==> src/rtl/nch_half_pwm_burst.sv <==
// nch_half_pwm_burst: CHANNELS independent complementary half-bridge PWM
// engines. Each engine runs A_ON -> DEAD_AB -> B_ON -> DEAD_BA for a
// programmable number of periods (0 = run until aborted). The A/B pair is
// never driven to the active level together.
module nch_half_pwm_burst #(
  parameter int _RAM_WIDTH = 32,
  parameter int CHANNELS   = 4,
  parameter int CNT_WIDTH  = 16
) (
  input  logic                             io_clk,
  input  logic                             io_rst,
  input  logic [CHANNELS-1:0]              io_en,
  input  logic [CHANNELS-1:0]              pwm_dis,
  input  logic [CHANNELS-1:0]              io_defaultLevel,
  input  logic [CHANNELS*_RAM_WIDTH-1:0]   pulse_period,
  input  logic [CHANNELS*_RAM_WIDTH-1:0]   die_period,
  input  logic [CHANNELS*CNT_WIDTH-1:0]    pulse_num,
  output logic [CHANNELS-1:0]              io_pulseOut_a,
  output logic [CHANNELS-1:0]              io_pulseOut_b,
  output logic [CHANNELS-1:0]              busy,
  output logic [CHANNELS-1:0]              pulse_valid
);

  localparam logic [_RAM_WIDTH-1:0] PH_ONE  = _RAM_WIDTH'(1);
  localparam logic [CNT_WIDTH-1:0]  CNT_ONE = CNT_WIDTH'(1);

  typedef enum logic [2:0] {
    S_IDLE,
    S_A_ON,
    S_DEAD_AB,
    S_B_ON,
    S_DEAD_BA
  } state_e;

  for (genvar gi = 0; gi < CHANNELS; gi++) begin : g_ch
    // Live configuration slice for this channel
    logic [_RAM_WIDTH-1:0] cfg_on;
    logic [_RAM_WIDTH-1:0] cfg_dead;
    logic [CNT_WIDTH-1:0]  cfg_num;

    // Burst state and configuration captured at start
    state_e                state_q;
    logic [_RAM_WIDTH-1:0] phase_q;
    logic [_RAM_WIDTH-1:0] on_last_q;
    logic [_RAM_WIDTH-1:0] dead_last_q;
    logic                  dead_skip_q;
    logic [CNT_WIDTH-1:0]  per_cnt_q;
    logic [CNT_WIDTH-1:0]  per_num_q;
    logic                  lvl_q;
    logic                  a_q;
    logic                  b_q;
    logic                  busy_q;
    logic                  valid_q;

    // Phase/period decode
    logic                  on_done;
    logic                  dead_done;
    logic                  period_end;
    logic                  last_period;
    logic [CNT_WIDTH-1:0]  per_cnt_inc;

    assign cfg_on   = pulse_period[gi*_RAM_WIDTH +: _RAM_WIDTH];
    assign cfg_dead = die_period[gi*_RAM_WIDTH +: _RAM_WIDTH];
    assign cfg_num  = pulse_num[gi*CNT_WIDTH +: CNT_WIDTH];

    // Terminal-count compares run at full width, so no counter wrap occurs
    assign on_done     = (phase_q == on_last_q);
    assign dead_done   = (phase_q == dead_last_q);
    assign per_cnt_inc = per_cnt_q + CNT_ONE;
    assign last_period = (per_num_q != '0) && (per_cnt_inc == per_num_q);

    // A full A+B period ends either at the end of DEAD_BA, or at the end of
    // B_ON when dead time is zero and the DEAD states are skipped
    assign period_end = ((state_q == S_B_ON) && on_done && dead_skip_q) ||
                        ((state_q == S_DEAD_BA) && dead_done);

    // Channel FSM with registered outputs; abort and reset take priority
    always_ff @(posedge io_clk) begin
      if (io_rst) begin
        state_q     <= S_IDLE;
        phase_q     <= '0;
        per_cnt_q   <= '0;
        on_last_q   <= '0;
        dead_last_q <= '0;
        dead_skip_q <= 1'b0;
        per_num_q   <= '0;
        lvl_q       <= 1'b0;
        busy_q      <= 1'b0;
        valid_q     <= 1'b0;
        a_q         <= io_defaultLevel[gi];
        b_q         <= io_defaultLevel[gi];
      end else if (pwm_dis[gi]) begin
        state_q   <= S_IDLE;
        phase_q   <= '0;
        per_cnt_q <= '0;
        busy_q    <= 1'b0;
        valid_q   <= 1'b0;
        a_q       <= io_defaultLevel[gi];
        b_q       <= io_defaultLevel[gi];
      end else begin
        valid_q <= 1'b0;
        unique case (state_q)
          S_IDLE: begin
            // Idle outputs track the live inactive level
            a_q    <= io_defaultLevel[gi];
            b_q    <= io_defaultLevel[gi];
            busy_q <= 1'b0;
            if (io_en[gi]) begin
              // An on-time of 0 behaves as 1
              on_last_q   <= (cfg_on == '0) ? '0 : (cfg_on - PH_ONE);
              dead_last_q <= cfg_dead - PH_ONE;
              dead_skip_q <= (cfg_dead == '0);
              per_num_q   <= cfg_num;
              lvl_q       <= io_defaultLevel[gi];
              state_q     <= S_A_ON;
              phase_q     <= '0;
              per_cnt_q   <= '0;
              busy_q      <= 1'b1;
              a_q         <= ~io_defaultLevel[gi];
              b_q         <= io_defaultLevel[gi];
            end
          end
          S_A_ON: begin
            if (on_done) begin
              phase_q <= '0;
              if (dead_skip_q) begin
                state_q <= S_B_ON;
                a_q     <= lvl_q;
                b_q     <= ~lvl_q;
              end else begin
                state_q <= S_DEAD_AB;
                a_q     <= lvl_q;
                b_q     <= lvl_q;
              end
            end else begin
              phase_q <= phase_q + PH_ONE;
            end
          end
          S_DEAD_AB: begin
            if (dead_done) begin
              phase_q <= '0;
              state_q <= S_B_ON;
              a_q     <= lvl_q;
              b_q     <= ~lvl_q;
            end else begin
              phase_q <= phase_q + PH_ONE;
            end
          end
          S_B_ON: begin
            // With zero dead time the period-end block below takes over
            if (on_done) begin
              phase_q <= '0;
              if (!dead_skip_q) begin
                state_q <= S_DEAD_BA;
                a_q     <= lvl_q;
                b_q     <= lvl_q;
              end
            end else begin
              phase_q <= phase_q + PH_ONE;
            end
          end
          S_DEAD_BA: begin
            if (dead_done) begin
              phase_q <= '0;
            end else begin
              phase_q <= phase_q + PH_ONE;
            end
          end
          default: begin
            state_q <= S_IDLE;
            phase_q <= '0;
            busy_q  <= 1'b0;
            a_q     <= io_defaultLevel[gi];
            b_q     <= io_defaultLevel[gi];
          end
        endcase

        // Period boundary: either finish the burst or start the next A phase.
        // In continuous mode the period counter simply wraps.
        if (period_end) begin
          per_cnt_q <= per_cnt_inc;
          if (last_period) begin
            state_q <= S_IDLE;
            busy_q  <= 1'b0;
            valid_q <= 1'b1;
            a_q     <= io_defaultLevel[gi];
            b_q     <= io_defaultLevel[gi];
          end else begin
            state_q <= S_A_ON;
            a_q     <= ~lvl_q;
            b_q     <= lvl_q;
          end
        end
      end
    end

    assign io_pulseOut_a[gi] = a_q;
    assign io_pulseOut_b[gi] = b_q;
    assign busy[gi]          = busy_q;
    assign pulse_valid[gi]   = valid_q;
  end

endmodule

==> config.mk <==
export PLATFORM = asap7
export DESIGN_NAME = nch_half_pwm_burst
export DESIGN_NICKNAME = d
export VERILOG_FILES = /design/src/rtl/nch_half_pwm_burst.sv
export SDC_FILE = /design/constraint.sdc
export NUM_CORES = 2
export LEC_CHECK = 0
export BUFFER_PORTS_ARGS = -buffer_cell BUFx2_ASAP7_75t_R
export CAP_MARGIN = 10
export CORE_MARGIN = 0.5
export CORE_UTILIZATION = 44
export CORNER = BC
export DETAILED_ROUTE_END_ITERATION = 7
export PLACE_DENSITY = 0.63
export REMOVE_ABC_BUFFERS = 1
export SETUP_SLACK_MARGIN = 30.0
export SLEW_MARGIN = 20
export SYNTH_ARGS = -nofsm -noshare
export SYNTH_HDL_FRONTEND = slang
export SYNTH_SLANG_ARGS = --single-unit
==> constraint.sdc <==
# times in ps, capacitances in fF
create_clock -name io_clk -period 425 [get_ports io_clk]
set_input_delay 85 -clock io_clk [delete_from_list [all_inputs] [get_ports io_clk]]
set_output_delay 85 -clock io_clk [all_outputs]
set_load 1 [all_outputs]
==> flow_summary.json <==
{
  "worstPathArrival_ps": 430,
  "reg2reg_depth": 9,
  "ys.flop_type": "DFFHQNx1",
  "drv_slew": 0,
  "hold_end": "g_ch[1].on_last_q[0]$_SDFFE_PP0P_",
  "dr.pass1.iters": 4,
  "required_ps": 504,
  "post-dp-hpwl_um": 8020,
  "die_h_um": 33.9,
  "design_area_sq_um": 515,
  "syn_inst": 3476,
  "crit_chain": "XOR2x2, OR4x1, OR5x1, OR3x1, OA33x2, NAND2x1, AOI21x1, BUFx3, AND2x2",
  "max_slew_margin": 0.567,
  "crit_buf_inv": 1,
  "p_per_area_mw_per_mm2": 8840,
  "worstSetupStartpointType": "register",
  "hold_start": "pulse_period[32]",
  "critPathMaxStageDelay_ps": 57,
  "cts_made_buffers": 31,
  "wl_per_cell_um": 2.59,
  "routed_wirelength_um": 10400,
  "cts_setup_buffers": 0,
  "initial_core_util": 0.444,
  "ir_worst_vdd_v": 0.00696,
  "clockBufferDepth": 3,
  "route.detailed.drc": 0,
  "vias_per_cell": 7.99,
  "status": "complete, no violations",
  "crit_slowest_cell": "DFFHQNx1",
  "hp-class": "in -> reg",
  "max_freq_mhz": 2850,
  "r2r-end": "g_ch[2].phase_q[24]$_SDFFE_PP0P_",
  "utilization": 0.479,
  "rows": 121,
  "seq_area_sq_um": 160,
  "overflow": 0,
  "rsz0062_at_grt": "no",
  "synth_cell_types": 42,
  "h-tree-depth": 1,
  "cts-hold-fix-buffers": 0,
  "clk_latency_ps": 84,
  "syn2layout_area_growth_pct": 7.91,
  "reg2reg_slack_ps": 74,
  "power.leakage_nw": 331,
  "period_minus_slack_ps": 351,
  "rr_startpoint": "g_ch[2].phase_q[17]$_SDFFE_PP0P_",
  "pin_count": 350,
  "postRouteAntennaNets": 0,
  "grt_pass1_wl_um": 15800,
  "max-cap-violations": 0,
  "drive_gt1_frac": 0.383,
  "cts_sinks": 548,
  "timing.setup.tns_ps": 0,
  "die_area_sq_mm": 0.00115,
  "grt_max_degree": 44,
  "grtUsageTotal": 0.106,
  "fin_skew_ps": 10.2,
  "holdPathStages": 2,
  "worstSetupPathDepth": 9,
  "final_hold_viol_count": 0,
  "die_x_um": 33.9,
  "ys_warn_count": 1,
  "path_class": "reg -> reg",
  "synth-seq-cells": 548,
  "cp_top_family": "simple AND/OR/NAND/NOR gates",
  "port_buffers": 349,
  "cts_tree": "done",
  "multi_input_area_sq_um": 294,
  "grt_pass1_vias": 29600,
  "diodes": 0,
  "place_congestion": 0.566,
  "final_nets": 4031,
  "placed_cell_area_sq_um": 501,
  "hold_ws_ps": 10.5,
  "worst_slew_pin_slew_ps": 139,
  "min_period_over_period": 0.827,
  "synth_area_sq_um": 477,
  "nFillCells": 5457,
  "root_buffer": "BUFx8",
  "initialDrtViolationCount": 768,
  "clkTransAtPathRegs_ps": 16,
  "cp_max_fo": 32,
  "cts_resized": 0,
  "endpoint_kind": "register",
  "synthArstFlopShare": 0,
  "syn_area_per_cell_sq_um": 0.137,
  "yosysSeqAreaShare": 0.335,
  "num_vias": 32200,
  "core_sq_mm": 0.00107,
  "final-setup-viol-count": 0
}
## worst max path at each step
stage | slack (ps) | start | to
5_1_grt | 64 | g_ch[2].phase_q[19]$_SDFFE_PP0P_ | g_ch[2].phase_q[24]$_SDFFE_PP0P_
3_3_place_gp | 17 | pulse_period[35] | g_ch[1].on_last_q[3]$_SDFFE_PP0P_
2_1_floorplan | -76 | io_en[3] | g_ch[3].on_last_q[0]$_SDFFE_PP0P_
3_5_place_dp | 15 | pulse_period[35] | g_ch[1].on_last_q[3]$_SDFFE_PP0P_
6_report | 74 | g_ch[2].phase_q[17]$_SDFFE_PP0P_ | g_ch[2].phase_q[24]$_SDFFE_PP0P_
4_1_cts | 81 | g_ch[2].phase_q[6]$_SDFFE_PP0P_ | g_ch[2].phase_q[4]$_SDFFE_PP0P_
## sequential cells by signal, indices dropped and copies added (netlist names), 12 cells and up
name	count
g_ch.dead_last_q	128
g_ch.on_last_q	128
g_ch.phase_q	128
g_ch.per_cnt_q	64
g_ch.per_num_q	64
g_ch.state_q	12
## worst register-to-register path, delay by kind of cell, from the launching register on
kind	cells	stage delay, ps
AND/OR/NAND/NOR	5	177
AO/OA/AOI/OAI	2	59
flip-flops	1	57
XOR/XNOR	1	28
buffers and inverters	1	26
## kinds of logic (layout without fill, tap and decap cells)
| kind of cell | count (synthesis) | in the layout | synth area share |
|---|---|---|---|
| compound gates | 857 | 857 | 0.215 |
| buf+inv | 377 | 623 | 0.0489 |
| simple gates | 1186 | 1186 | 0.230 |
| xor+xnor | 508 | 508 | 0.171 |
| flops | 548 | 548 | 0.335 |
## Yosys cell counts (119+ instances only)
master,count,area share
OR3x1,218,0.040
BUFx2,205,0.031
AND3x1,207,0.038
OAI21x1,152,0.037
DFFHQNx1,548,0.33
INVx1,161,0.015
XNOR2x2,137,0.046
XOR2x2,370,0.12
OR2x2,119,0.022
OR4x1,119,0.025
NAND2x1,215,0.039
AO21x1,165,0.030
## metrics by stage
stage	setup WS [ps]	cells	power (mW)
floorplan	-75.6	3260	2.78
global placement	17.1	3966	2.99
global route	63.9	4025	4.67
CTS	80.8	4025	4.58
detailed placement	14.8	3967	2.99
finish	73.5	4025	4.55
## cells in the final DEF (no fill, tap or decap), types with 48 or more instances in the layout
cell type / count
BUFx2: 350
OAI21x1: 152
AND3x1: 207
AOI211x1: 68
XOR2x2: 370
AND2x2: 115
OR2x2: 119
BUFx3: 48
OA21x2: 76
OR3x1: 218
AO21x1: 165
OA211x2: 115
OR4x1: 119
NAND2x1: 214
NOR2x1: 53
OAI22x1: 103
OR5x1: 63
AOI21x1: 117
DFFHQNx1: 548
INVx1: 160
XNOR2x2: 137
## report_power, final
group	internal, mW	leakage (nW)	switching, mW
registers	2.06	89.5	0.0834
clock network	0.885	13.6	0.741
logic	0.425	228	0.361
total	3.37	331	1.19
## layout make-up
type / count / share of cell area
Clock buffer: 50 / 0.0254
Clock inverter: 8 / 0.00249
Inverter: 161 / 0.0137
Multi-Input combinational cell: 2551 / 0.571
Sequential cell: 548 / 0.310
Tap cell: 303 / 0.0172
Timing Repair Buffer: 404 / 0.0596
## per-layer routing
layer / share of wire / routed length, um / global-route usage / vias up
M4: 0.077 / 798 / 0.0265 / 279
M6: 0.00029 / 3 / 0 / 0
M1: - / - / - / 12800
M3: 0.47 / 4910 / 0.208 / 1374
M5: 0.028 / 287 / 0.0174 / 2
M2: 0.42 / 4410 / 0.265 / 17800
M7: 0 / 0 / 0 / -
No activity file was read; power rests on OpenSTA's default activity.
